<file path="config.mk">
export PLATFORM = ihp-sg13g2
export DESIGN_NAME = uart_tx_engine
export DESIGN_NICKNAME = d
export VERILOG_FILES = /design/src/rtl/uart_pkg.sv /design/src/rtl/uart_tx_bit_decode.sv /design/src/rtl/uart_tx_engine.sv
export SDC_FILE = /design/constraint.sdc
export NUM_CORES = 1
export LEC_CHECK = 0
export ABC_AREA = 1
export BUFFER_PORTS_ARGS = -buffer_cell sg13g2_buf_2
export CAP_MARGIN = 30
export CORE_MARGIN = 20
export CORE_UTILIZATION = 64
export CTS_CLUSTER_DIAMETER = 200
export DETAILED_ROUTE_END_ITERATION = 10
export PLACE_DENSITY = 0.86
export SLEW_MARGIN = 30
export SYNTH_ARGS = -nofsm -noshare
export SYNTH_HDL_FRONTEND = slang
export SYNTH_SLANG_ARGS = --single-unit
</file>
<file path="constraint.sdc">
create_clock -name clk -period 6.5 [get_ports clk]
set_input_delay 0.325 -clock clk [delete_from_list [all_inputs] [get_ports clk]]
set_output_delay 0.325 -clock clk [all_outputs]
set_load 0.005 [all_outputs]
</file>
<file path="src/rtl/uart_pkg.sv">
// Shared types and constants for the UART transmit path: FSM states, frame
// framing constants and the {eight,pen,ohel} mode codes.
package uart_pkg;

  localparam int FRAME_BITS = 11;
  localparam logic START_BIT = 1'b0;
  localparam logic MARK = 1'b1;

  typedef enum logic [1:0] {
    IDLE,
    LOAD,
    SHIFT
  } state_t;

  // Mode codes are {eight, pen, ohel}; the ohel bit is a don't-care when parity is off.
  localparam logic [2:0] MODE_7N0 = 3'b000;
  localparam logic [2:0] MODE_7N1 = 3'b001;
  localparam logic [2:0] MODE_7E  = 3'b010;
  localparam logic [2:0] MODE_7O  = 3'b011;
  localparam logic [2:0] MODE_8N0 = 3'b100;
  localparam logic [2:0] MODE_8N1 = 3'b101;
  localparam logic [2:0] MODE_8E  = 3'b110;
  localparam logic [2:0] MODE_8O  = 3'b111;

  function automatic logic [FRAME_BITS-1:0] buildFrame(input logic [7:0] data,
                                                       input logic [1:0] post);
    return {MARK, post, data[6:0], START_BIT};
  endfunction

endpackage

</file>
<file path="src/rtl/uart_tx_bit_decode.sv">
// Combinational decoder for the two post-data bit slots {b8,b7} of a UART frame,
// selected by the {eight,pen,ohel} mode code.
module uart_tx_bit_decode
  import uart_pkg::*;
(
  input  logic [7:0] i_data,
  input  logic       i_eight,
  input  logic       i_pen,
  input  logic       i_ohel,
  output logic [1:0] o_post
);

  logic w_par7;
  logic w_par8;

  assign w_par7 = ^i_data[6:0];
  assign w_par8 = ^i_data;

  // b7 carries either parity (7-bit) or data bit 7 (8-bit); unused slots are mark.
  always_comb begin
    o_post = {MARK, MARK};
    case ({i_eight, i_pen, i_ohel})
      MODE_7N0, MODE_7N1: o_post = {MARK, MARK};
      MODE_7E:            o_post = {MARK, w_par7};
      MODE_7O:            o_post = {MARK, ~w_par7};
      MODE_8N0, MODE_8N1: o_post = {MARK, i_data[7]};
      MODE_8E:            o_post = {w_par8, i_data[7]};
      MODE_8O:            o_post = {~w_par8, i_data[7]};
      default:            o_post = {MARK, MARK};
    endcase
  end

endmodule

</file>
<file path="src/rtl/uart_tx_engine.sv">
// UART transmit controller: latches one byte plus frame config per write and
// shifts the 11-bit frame out LSB first. Optional line break via `TX_BREAK_EN.
module uart_tx_engine
  import uart_pkg::*;
#(
  parameter int BAUD_W = 20
) (
  input  logic              clk,
  input  logic              reset,
  input  logic              tx_wr,
  input  logic [7:0]        tx_data,
  input  logic              eight,
  input  logic              pen,
  input  logic              ohel,
  input  logic [BAUD_W-1:0] baud_k,
`ifdef TX_BREAK_EN
  input  logic              tx_break,
`endif
  output logic              tx,
  output logic              tx_ready,
  output logic              tx_done
);

  state_t                  r_state;
  state_t                  w_nextState;
  logic [7:0]              r_data;
  logic                    r_eight;
  logic                    r_pen;
  logic                    r_ohel;
  logic [BAUD_W-1:0]       r_baudK;
  logic [BAUD_W-1:0]       r_baudCnt;
  logic [3:0]              r_bitCnt;
  logic [FRAME_BITS-1:0]   r_shift;
  logic                    r_tx;
  logic                    r_ready;
  logic                    r_finish;
  logic                    r_done;
  logic [1:0]              w_post;
  logic                    w_break;
  logic                    w_accept;
  logic                    w_bitEnd;
  logic                    w_frameEnd;

`ifdef TX_BREAK_EN
  assign w_break = tx_break;
`else
  assign w_break = 1'b0;
`endif

  uart_tx_bit_decode u_decode (
    .i_data  (r_data),
    .i_eight (r_eight),
    .i_pen   (r_pen),
    .i_ohel  (r_ohel),
    .o_post  (w_post)
  );

  assign w_accept   = tx_wr && r_ready && !w_break && (r_state == IDLE);
  assign w_bitEnd   = (r_baudCnt == r_baudK - BAUD_W'(1));
  assign w_frameEnd = (r_state == SHIFT) && w_bitEnd && (r_bitCnt == 4'(FRAME_BITS - 1));

  always_ff @(posedge clk or posedge reset) begin
    if (reset) begin
      r_state <= IDLE;
    end else begin
      r_state <= w_nextState;
    end
  end

  always_comb begin
    w_nextState = r_state;
    case (r_state)
      IDLE:    if (w_accept) w_nextState = LOAD;
      LOAD:    w_nextState = SHIFT;
      SHIFT:   if (w_frameEnd) w_nextState = IDLE;
      default: w_nextState = IDLE;
    endcase
  end

  // tx lags r_shift[0] by one clock, so ready/done are delayed one extra clock
  // through r_finish to line up with the true end of the stop bit on the line.
  always_ff @(posedge clk or posedge reset) begin
    if (reset) begin
      r_data    <= '0;
      r_eight   <= 1'b0;
      r_pen     <= 1'b0;
      r_ohel    <= 1'b0;
      r_baudK   <= BAUD_W'(1);
      r_baudCnt <= '0;
      r_bitCnt  <= '0;
      r_shift   <= '1;
      r_tx      <= MARK;
      r_ready   <= 1'b1;
      r_finish  <= 1'b0;
      r_done    <= 1'b0;
    end else begin
      r_finish <= w_frameEnd;
      r_done   <= r_finish;
      case (r_state)
        IDLE: begin
          r_tx <= w_break ? ~MARK : MARK;
          if (w_accept) begin
            r_data  <= tx_data;
            r_eight <= eight;
            r_pen   <= pen;
            r_ohel  <= ohel;
            r_baudK <= (baud_k == '0) ? BAUD_W'(1) : baud_k;
            r_ready <= 1'b0;
          end else begin
            r_ready <= ~w_break;
          end
        end
        LOAD: begin
          r_shift   <= buildFrame(r_data, w_post);
          r_bitCnt  <= '0;
          r_baudCnt <= '0;
          r_tx      <= MARK;
        end
        SHIFT: begin
          r_tx <= r_shift[0];
          if (w_bitEnd) begin
            r_shift   <= {MARK, r_shift[FRAME_BITS-1:1]};
            r_bitCnt  <= r_bitCnt + 4'd1;
            r_baudCnt <= '0;
          end else begin
            r_baudCnt <= r_baudCnt + BAUD_W'(1);
          end
        end
        default: begin
          r_tx <= MARK;
        end
      endcase
    end
  end

  assign tx       = r_tx;
  assign tx_ready = r_ready;
  assign tx_done  = r_done;

endmodule

</file>
==> metrics.txt, run 1 <==
Clock power frac 19.4%; fin crit period 2.82 ns; final core occ 73.6%; FF-to-FF setup slack 3.68 ns; Hold Crit Class input pin to register; Overflow after GRT 0; reg2reg path depth 17; Worst Tran Pin Value 0.332 ns; sw frac 27.4%; HP Start pen; Initial DRT Pass Iterations 4; Clock Skew 0.00759 ns; Num CTS Buffers 17; drt drc 0; fill cell count 491; Metal2 WL 6.39 mm; final setup TNS 0 ns; RSZ-0062 raised after global routing no; VDD IR max 0.00188 V; CP Launch Type register; first-pass GRT wire length 19.0 mm; Synth warnings 1; Hold EP r_pen; vias in the first global route 3176; final hold viol count 0; H-tree levels 4; period utilisation layout 43.4%; wire per inst 21.1 µm; Vias/cell 5.91; multi-input logic area 0.00320 mm²; Worst path slowest cell nand4_1; total global-route track usage 7.87%; type of element capturing the critical path register; Max clock buf depth 2; top cells by area, synth dfrbpq_1 49%, nand2_1 11%, xnor2_1 7.2%, o21ai_1 5.0%, nand3_1 4.3%; Comb pwr share 26.8%; # resized after CTS 0; Pint 1.15 mW; final WL 11.4 mm; leak pwr 222 nW; syn_area_per_cell 15.2 µm²; DRT iter0 DRCs 211; Die Width 145 µm; post-synth top area share 49.0%; Setup Fix Bufs, Post-CTS 0; Reg clk slew, reported paths 0.03 ns; Synth Flop Type dfrbpq_1; Post-DRT Antenna Nets 0; area grow syn2layout 11.2%; FF+latch count, synth 71; Initial Util 66.2%; I/O Buffers 36; DR vias 3184; Tap Count 0; # hold bufs at CTS 0; Synth cell types 26; fin area 0.00789 mm²; most used cell along the critical path nor3_2; Critical Path RT 6.72 ns; commonest non-fill, non-tap cell in the layout nand2_1; worst-path cell chain inv_2 > nor3_2 > nand4_1 > nor3_2 > nand4_1 > nor3_2 > nand3_1 > nor3_2 > nand4_1 > nand2_1 > nand2_1 > nor2_1 > nand3_1 > buf_1 > buf_1 > nand3_1 > nand2_1; leading area contributor after synthesis dfrbpq_1; hold depth 3; FF+latch area 0.00348 mm²; Die Y 145 µm; # setup viols final 0; post-synthesis sequential area ratio 49.0%; failing checks max-fanout violations; mapped cell area 0.00710 mm²; MaxCap Viol Count 0; max-slew violation count 0; Pwr per Cell Area 201 mW/mm²; run status finished with violations; row count 27; critical path class register to register; Net Sw Power 0.434 mW; sequential share of power 53.8%; Nets 566; CP peak stage delay 0.26 ns; most frequent cells in the layout 107 x nand2_1, 71 x dfrbpq_1, 53 x inv_1, 39 x o21ai_1, 36 x buf_2; final non-filler cell total 539; dpl cell area 0.00745 mm²; IO Pins 37; pins over their fanout limit 1; largest net degree at the start of global routing 17; Core Region 0.0107 mm²; detailed placer's ending HPWL 8.87 mm; worst flop-to-flop path startpoint r_baudK[0]; Diodes inserted 0; GPL Wtd Cong 0.511; placed instance count 513; Max Fanout on Critical Path 8; total power 1.59 mW; Post-Syn Instances 466; Num Clock Sinks 71; share of layout cells above drive strength 1 13.4%; die area 0.0211 mm²; Metal4 Routed Length 331 µm; syn nets 500; Worst Path Arrival 3.04 ns; routed wl Metal3 4.62 mm; Clock Latency Late Sink 0.34 ns; Root Driver buf_4; worst rel slew slack 86.8%; initial antenna violation count 0; FMAX 355 MHz; r2r endpoint r_shift[4]; CTS tree built
[worst max-delay path: cells and delay by family (launching register included)]
family | cells | cell delay, ns
buffers and inverters | 3 | 0.40
flip-flops | 1 | 0.23
AND/OR/NAND/NOR | 14 | 2.07
[sequential cells by signal (all words and copies together) (netlist names)]
signal	flops
r_baudCnt	20
r_baudK	20
r_shift	10
r_data	8
r_bitCnt	4
r_state	2
r_eight	1
r_finish	1
r_ohel	1
r_pen	1
tx	1
tx_done	1
tx_ready	1
[power groups by stage]
| stage | combinational (mW) | sequential [mW] | clock (mW) |
|---|---|---|---|
| finish | 0.425 | 0.853 | 0.309 |
| global route | 0.480 | 0.867 | 0.333 |
| CTS | 0.426 | 0.854 | 0.314 |
| detailed placement | 0.424 | 0.859 | 0 |
| global placement | 0.401 | 0.856 | 0 |
| floorplan | 0.346 | 0.840 | 0 |
[synthesized netlist by cell type (3+ instances only)]
cell type	n
nand2_1	107
dfrbpq_1	71
inv_1	44
o21ai_1	39
nor2_1	35
xnor2_1	35
nand3_1	34
a21oi_1	13
buf_1	11
nand2_2	11
xor2_1	11
mux2_1	10
nor2b_1	8
nand4_1	7
nand2b_1	6
nor3_2	6
nor3_1	3
nor4_1	3
[layer usage]
layer / global-route usage [%] / vias up / part of all wire (%)
Metal1: - / 1686 / -
Metal2: 21.6 / 1419 / 56
Metal3: 11.2 / 77 / 41
Metal4: 0 / 2 / 2.9
Metal5: 0 / - / 0.062
[stage by stage]
step / hold slack, ns / setup slack (ns)
final: 0.175 / 3.68
after floorplan: 0.184 / 4.41
after CTS: 0.155 / 3.69
after global routing: 0.128 / 3.36
after global placement: 0.187 / 4.05
after detailed placement: 0.189 / 3.81
[cells by family (layout without fill, tap and decap cells)]
logic type             Yosys count  after routing  synth area share, %
AO/OA/AOI/OAI                   53             53                 6.80
buffers and inverters           62            135                 5.93
XOR/XNOR                        46             46                 9.41
multiplexers                    10             10                 2.56
flip-flops                      71             71                 49.0
AND/OR/NAND/NOR                224            224                 26.3
[worst max-delay path by stage]
| stage | start | to | cells past startpoint |
|---|---|---|---|
| 2_1_floorplan | r_baudK[0] | r_shift[9] | 18 |
| 3_3_place_gp | r_baudK[0] | r_shift[2] | 17 |
| 3_5_place_dp | r_baudK[0] | r_shift[4] | 17 |
| 4_1_cts | r_baudK[0] | r_shift[4] | 17 |
| 5_1_grt | r_baudK[0] | r_shift[4] | 17 |
| 6_report | r_baudK[0] | r_shift[4] | 17 |
[layout make-up]
type / instances / area share, %
clock buffers: 17 / 4.96
flip-flops and latches: 71 / 44.1
multi-input cells: 333 / 40.5
repair buffers: 64 / 6.71
inverters: 45 / 3.13
clock inverters: 9 / 0.621
Note: power is estimated with default switching activity, not from simulation.
==> run 2, diff against run 1 <==
--- a/config.mk
+++ b/config.mk
@@ -9,10 +9,10 @@
 export BUFFER_PORTS_ARGS = -buffer_cell sg13g2_buf_2
 export CAP_MARGIN = 30
 export CORE_MARGIN = 20
-export CORE_UTILIZATION = 64
+export CORE_UTILIZATION = 54
 export CTS_CLUSTER_DIAMETER = 200
 export DETAILED_ROUTE_END_ITERATION = 10
-export PLACE_DENSITY = 0.86
+export PLACE_DENSITY = 0.77
 export SLEW_MARGIN = 30
 export SYNTH_ARGS = -nofsm -noshare
 export SYNTH_HDL_FRONTEND = slang
==> constraint.sdc (replaced) <==
create_clock -name clk -period 2.37 [get_ports clk]
set_input_delay 0.1185 -clock clk [delete_from_list [all_inputs] [get_ports clk]]
set_output_delay 0.1185 -clock clk [all_outputs]
set_load 0.005 [all_outputs]
==> run 2 against run 1 <==
The flow finishes with violations (max-fanout violations, negative setup slack). Clock skew decreased by 0.0019 ns. Clock-buffer cell count unchanged. Wire length increased by 12%. Critical path depth increased by 4. Sequential cell count unchanged. Sequential share of layout area decreased by 4.3 points. Maximum frequency increased by 18%. Final area increased by 11%. Worst setup slack got worse by 3.7 ns. Power increased to 2.9 times the previous value. Combinational power increased to 3.2 times the previous value. Register-to-register slack got worse by 3.7 ns.
==> metrics.txt, run 2 (synthesis gave the netlist of run 1 again) <==
I/O Buffers 36; placed instance count 521; CP peak stage delay 0.19 ns; Num CTS Buffers 17; dpl cell area 0.00755 mm²; most used cell along the critical path nor3_2; row count 29; Worst Path Arrival 2.59 ns; Tap Count 0; share of layout cells above drive strength 1 16.7%; Root Driver buf_4; final setup TNS -0.0355 ns; Clock Latency Late Sink 0.34 ns; detailed placer's ending HPWL 8.52 mm; drt drc 0; Critical Path RT 2.58 ns; failing checks max-fanout violations, negative setup slack; RSZ-0062 raised after global routing yes; fin crit period 2.38 ns; Diodes inserted 0; leak pwr 297 nW; Metal2 usage 19.3%; Reg clk slew, reported paths 0.03 ns; Worst path slowest cell dfrbpq_2; commonest non-fill, non-tap cell in the layout nand2_1; worst rel slew slack 87.9%; vias in the first global route 3388; H-tree levels 4; Vias/cell 5.88; Metal3 Use GR 10.9%; Die Width 155 µm; biggest registers after layout r_baudCnt (20), r_baudK (20), r_shift (10); Die Y 155 µm; VDD IR max 0.00709 V; pins over their fanout limit 1; Core Region 0.0125 mm²; # setup viols final 7; Overflow after GRT 0; area grow syn2layout 23.4%; IO Pins 37; GR Util Metal4 0.212%; Clock Skew 0.00574 ns; period utilisation layout 100%; Hold Crit Class input pin to async pin; largest net degree at the start of global routing 17; DR vias 3515; worst-path cell chain inv_2 > nor3_2 > nand4_1 > nor3_2 > nand4_1 > buf_2 > nor3_2 > nand3_1 > buf_2 > nor2_2 > nand3_1 > nand2_1 > nand2_1 > nor2b_1 > nor3_2 > buf_2 > nand2_2 > nand2_2 > buf_8 > buf_16 > o21ai_1; Initial Util 56.7%; reg2reg path depth 21; family with the most delay on the worst path simple AND/OR/NAND/NOR gates; critical path depth 21; worst hold slack 0.114 ns; Num Clock Sinks 71; CP Launch Type register; final non-filler cell total 598; CTS tree built; CP bufs+invs 6; Nets 625; critical path class register to register; layer with the highest usage Metal2; fill cell count 575; die area 0.0239 mm²; first-pass GRT wire length 20.0 mm; FMAX 420 MHz; run status finished with violations; Initial DRT Pass Iterations 4; DRT iter0 DRCs 225; most frequent cells in the layout 98 x nand2_1, 70 x dfrbpq_1, 53 x inv_1, 45 x buf_2, 43 x buf_1; max-slew violation count 0; worst setup margin -0.0113 ns; Max Fanout on Critical Path 7; Pwr per Cell Area 519 mW/mm²; wire per inst 21.3 µm; Max clock buf depth 2; GPL Wtd Cong 0.504; total power 4.54 mW; final hold viol count 0; final WL 12.7 mm; total global-route track usage 7.34%; type of element capturing the critical path register; initial antenna violation count 0; Post-DRT Antenna Nets 0; MaxCap Viol Count 0; fin area 0.00876 mm²; Worst Tran Pin Value 0.303 ns
-- run 2: cell types whose count changed in the layout (fill, tap and decap cells not counted), sizes merged --
cell and change:
buf +28, dlygate4sd3 +31
-- run 2: repair_timing --
action | in CTS | in global routing
hold buffers | 31 | 0
endpoints found under the setup margin | 0 | 35
endpoints found under the hold margin | 31 | 0
setup buffers | 0 | 20
resized for setup | 0 | 22
-- run 2: final timing paths --
check / startpoint / end / slack, ns
setup / recovery: r_baudK[0] / r_baudCnt[10] / -0.01
hold reg to reg: r_finish / tx_done / 0.19
hold / removal: reset / tx_ready / 0.11
setup reg to reg: r_baudK[0] / r_baudCnt[10] / -0.01
max in group asynchronous: reset / r_data[2] / 1.57
min in group clk: tx_wr / r_baudK[2] / 0.18
-- run 2: final cells by class --
type	count	area [µm²]	area share, %
sequential	71	3480	39.7
clock inverter	9	49.0	0.559
multi-input combinational	333	3250	37.1
clock buffer	17	392	4.47
timing repair buffer	123	1340	15.3
inverter	45	247	2.82
-- run 2: power breakdown --
part           switching, mW  internal [mW]  total [mW]
combinational          0.731          0.617        1.35
clock                  0.322          0.520       0.841
sequential             0.199           2.15        2.35
total                   1.25           3.29        4.54
-- run 2: routing by layer --
layer	up-vias	wire (µm)	share of wire [%]
Metal1	1809	-	-
Metal2	1576	6920	54
Metal3	128	5100	40
Metal4	2	696	5.5
Metal5	-	2	0.016
-- run 2: stage by stage --
stage          utilization, %  setup WS (ns)
2_1_floorplan               -          0.285
3_3_place_gp             60.3          0.117
3_5_place_dp             60.3         0.0329
4_1_cts                  67.8         0.0153
5_1_grt                  70.0         -0.178
6_report                 70.0        -0.0113
-- run 2: worst register-to-register path: cells and delay by family, from the launching register on --
| kind | cells | stage delay [ns] |
|---|---|---|
| AND/OR/NAND/NOR | 14 | 1.41 |
| buffers and inverters | 6 | 0.57 |
| flip-flops | 1 | 0.19 |
| AO/OA/AOI/OAI | 1 | 0.07 |
==> run 3, diff against run 2 <==
--- a/config.mk
+++ b/config.mk
@@ -8,6 +8,7 @@
 export ABC_AREA = 1
 export BUFFER_PORTS_ARGS = -buffer_cell sg13g2_buf_2
 export CAP_MARGIN = 30
+export CORE_ASPECT_RATIO = 0.5
 export CORE_MARGIN = 20
 export CORE_UTILIZATION = 54
 export CTS_CLUSTER_DIAMETER = 200
==> run 3 against run 2 <==
The flow still finishes with violations (max-fanout violations, negative setup slack). Register-to-register slack got worse by 0.03 ns. Global-route usage is 0.49 points lower. Sequential power hardly changed. Die area grew 2.3%. Worst setup slack worse by 0.035 ns. Power is 12% higher. Combinational power fell by 5%. Non-clock buffer count is 28 lower. Critical path type unchanged. Critical endpoint is now r_bitCnt[3].
==> metrics.txt, run 3 (synthesis gave the netlist of run 1 again) <==
run status finished with violations; failing checks max-fanout violations, negative setup slack; Core Region 0.0122 mm²; Tap Count 0; type of element capturing the critical path register; drt drc 0; reg2reg path depth 16; H-tree levels 4; FF-to-FF setup slack -0.05 ns; Critical Path RT 2.55 ns; row count 20; share of layout cells above drive strength 1 17.9%; DR vias 3205; area grow syn2layout 22.9%; Die Y 121 µm; Worst Path Arrival 2.59 ns; Metal2 WL 7.07 mm; Hold Crit Class input pin to register; final WL 12.2 mm; Num CTS Buffers 17; worst setup margin -0.0458 ns; biggest registers after layout r_baudCnt (20), r_baudK (20), r_shift (10); wire per inst 21.4 µm; worst rel slew slack 87.6%; first-pass GRT wire length 19.2 mm; vias in the first global route 3217; VDD IR max 0.0232 V; Worst Tran Pin Value 0.311 ns; Pwr per Cell Area 581 mW/mm²; Post-DRT Antenna Nets 0; r2r endpoint r_bitCnt[3]; total power 5.07 mW; RSZ-0062 raised after global routing yes; leak pwr 287 nW; # setup viols final 17; Die Width 202 µm; routed wl Metal3 4.78 mm; Root Driver buf_8; Vias/cell 5.62; CTS tree built; max-slew violation count 0; Critical path destination r_bitCnt[3]; worst hold slack 0.0187 ns; Max clock buf depth 2; CP Launch Type register; Max Fanout on Critical Path 7; pins over their fanout limit 1; commonest non-fill, non-tap cell in the layout nand2_1; total global-route track usage 6.86%; GPL Wtd Cong 0.480; Diodes inserted 0; Overflow after GRT 0; Num Clock Sinks 71; placed instance count 523; initial antenna violation count 0; I/O Buffers 36; fill cell count 535; largest net degree at the start of global routing 17; hold depth 3; most frequent cells in the layout 97 x nand2_1, 68 x dfrbpq_1, 53 x inv_1, 40 x buf_2, 40 x buf_1; critical path class register to register; MaxCap Viol Count 0; final core occ 71.4%; CP startpoint r_baudK[0]; Nets 597; Clock Skew 0.0107 ns; Clock Latency Late Sink 0.30 ns; final hold viol count 0; Reg clk slew, reported paths 0.03 ns; Initial DRT Pass Iterations 4; fin crit period 2.42 ns; highest routed layer Metal4; final non-filler cell total 570; FMAX 414 MHz; worst flop-to-flop path startpoint r_baudK[0]; multi-input logic area 0.00327 mm²; detailed placer's ending HPWL 8.78 mm; IO Pins 37; DRT iter0 DRCs 112; Initial Util 58.0%; FF+latch area 0.00348 mm²; period utilisation layout 102%; die area 0.0245 mm²; Metal4 Routed Length 355 µm
==> run 3: cell count changes in the layout (fill, tap and decap cells not counted), sizes merged <==
cell and delta:
dlygate4sd3 -21, buf -7
==> run 3: area by class of cell <==
| cell class | instances | share of cell area (%) |
|---|---|---|
| Multi-Input combinational cell | 333 | 37.5 |
| Timing Repair Buffer | 95 | 10.6 |
| Clock buffer | 17 | 8.59 |
| Sequential cell | 71 | 39.9 |
| Clock inverter | 9 | 0.561 |
| Inverter | 45 | 2.87 |
==> run 3: worst min path at each step <==
stage / start / endpoint / slack (ns)
global placement: r_finish / tx_done / 0.18
floorplan: r_finish / tx_done / 0.18
finish: baud_k[14] / r_baudK[14] / 0.02
global route: eight / r_eight / 0.003
detailed placement: r_finish / tx_done / 0.20
CTS: baud_k[14] / r_baudK[14] / 0.003
==> run 3: repair_timing <==
| item | in CTS | in global routing |
|---|---|---|
| pin swaps | 1 | 21 |
| endpoints found under the hold margin | 7 | 3 |
| cloned | 0 | 0 |
| gates resized for setup | 4 | 26 |
| setup endpoints to repair | 15 | 36 |
| setup buffers | 1 | 12 |
| hold buffers | 7 | 3 |
==> run 3: through the flow <==
stage / cell area (µm²) / worst slack [ns] / setup TNS, ns
finish: 8730 / -0.0458 / -0.427
global route: 8730 / -0.225 / -6.13
floorplan: 7100 / 0.285 / 0
CTS: 8490 / 0.00975 / 0
global placement: 7560 / 0.0321 / 0
detailed placement: 7560 / -0.133 / -0.276
==> run 3: power by group <==
| group | switching (mW) | total (mW) | internal (mW) |
|---|---|---|---|
| combinational | 0.697 | 1.28 | 0.579 |
| sequential | 0.198 | 2.36 | 2.16 |
| clock | 0.414 | 1.43 | 1.02 |
==> run 3: worst max-delay path, cell delays in order (launching register included) <==
cell and delay [ns]:
dfrbpq_2 0.20, inv_4 0.03, nor3_2 0.14, nand4_1 0.21
nor3_2 0.14, nand4_1 0.17, nor3_2 0.17, nand3_1 0.18
nor3_2 0.20, nand3_1 0.14, nand2_1 0.05, nor2b_1 0.04
nor3_2 0.11, nand3_1 0.21, buf_4 0.15, nand2b_1 0.10
nand2_2 0.04
==> run 3: layer usage <==
metal,track usage [%],vias to the layer above
Metal4,0.343,0
Metal2,18.3,1390
Metal3,10.1,56
Metal5,0,-
Metal1,-,1759
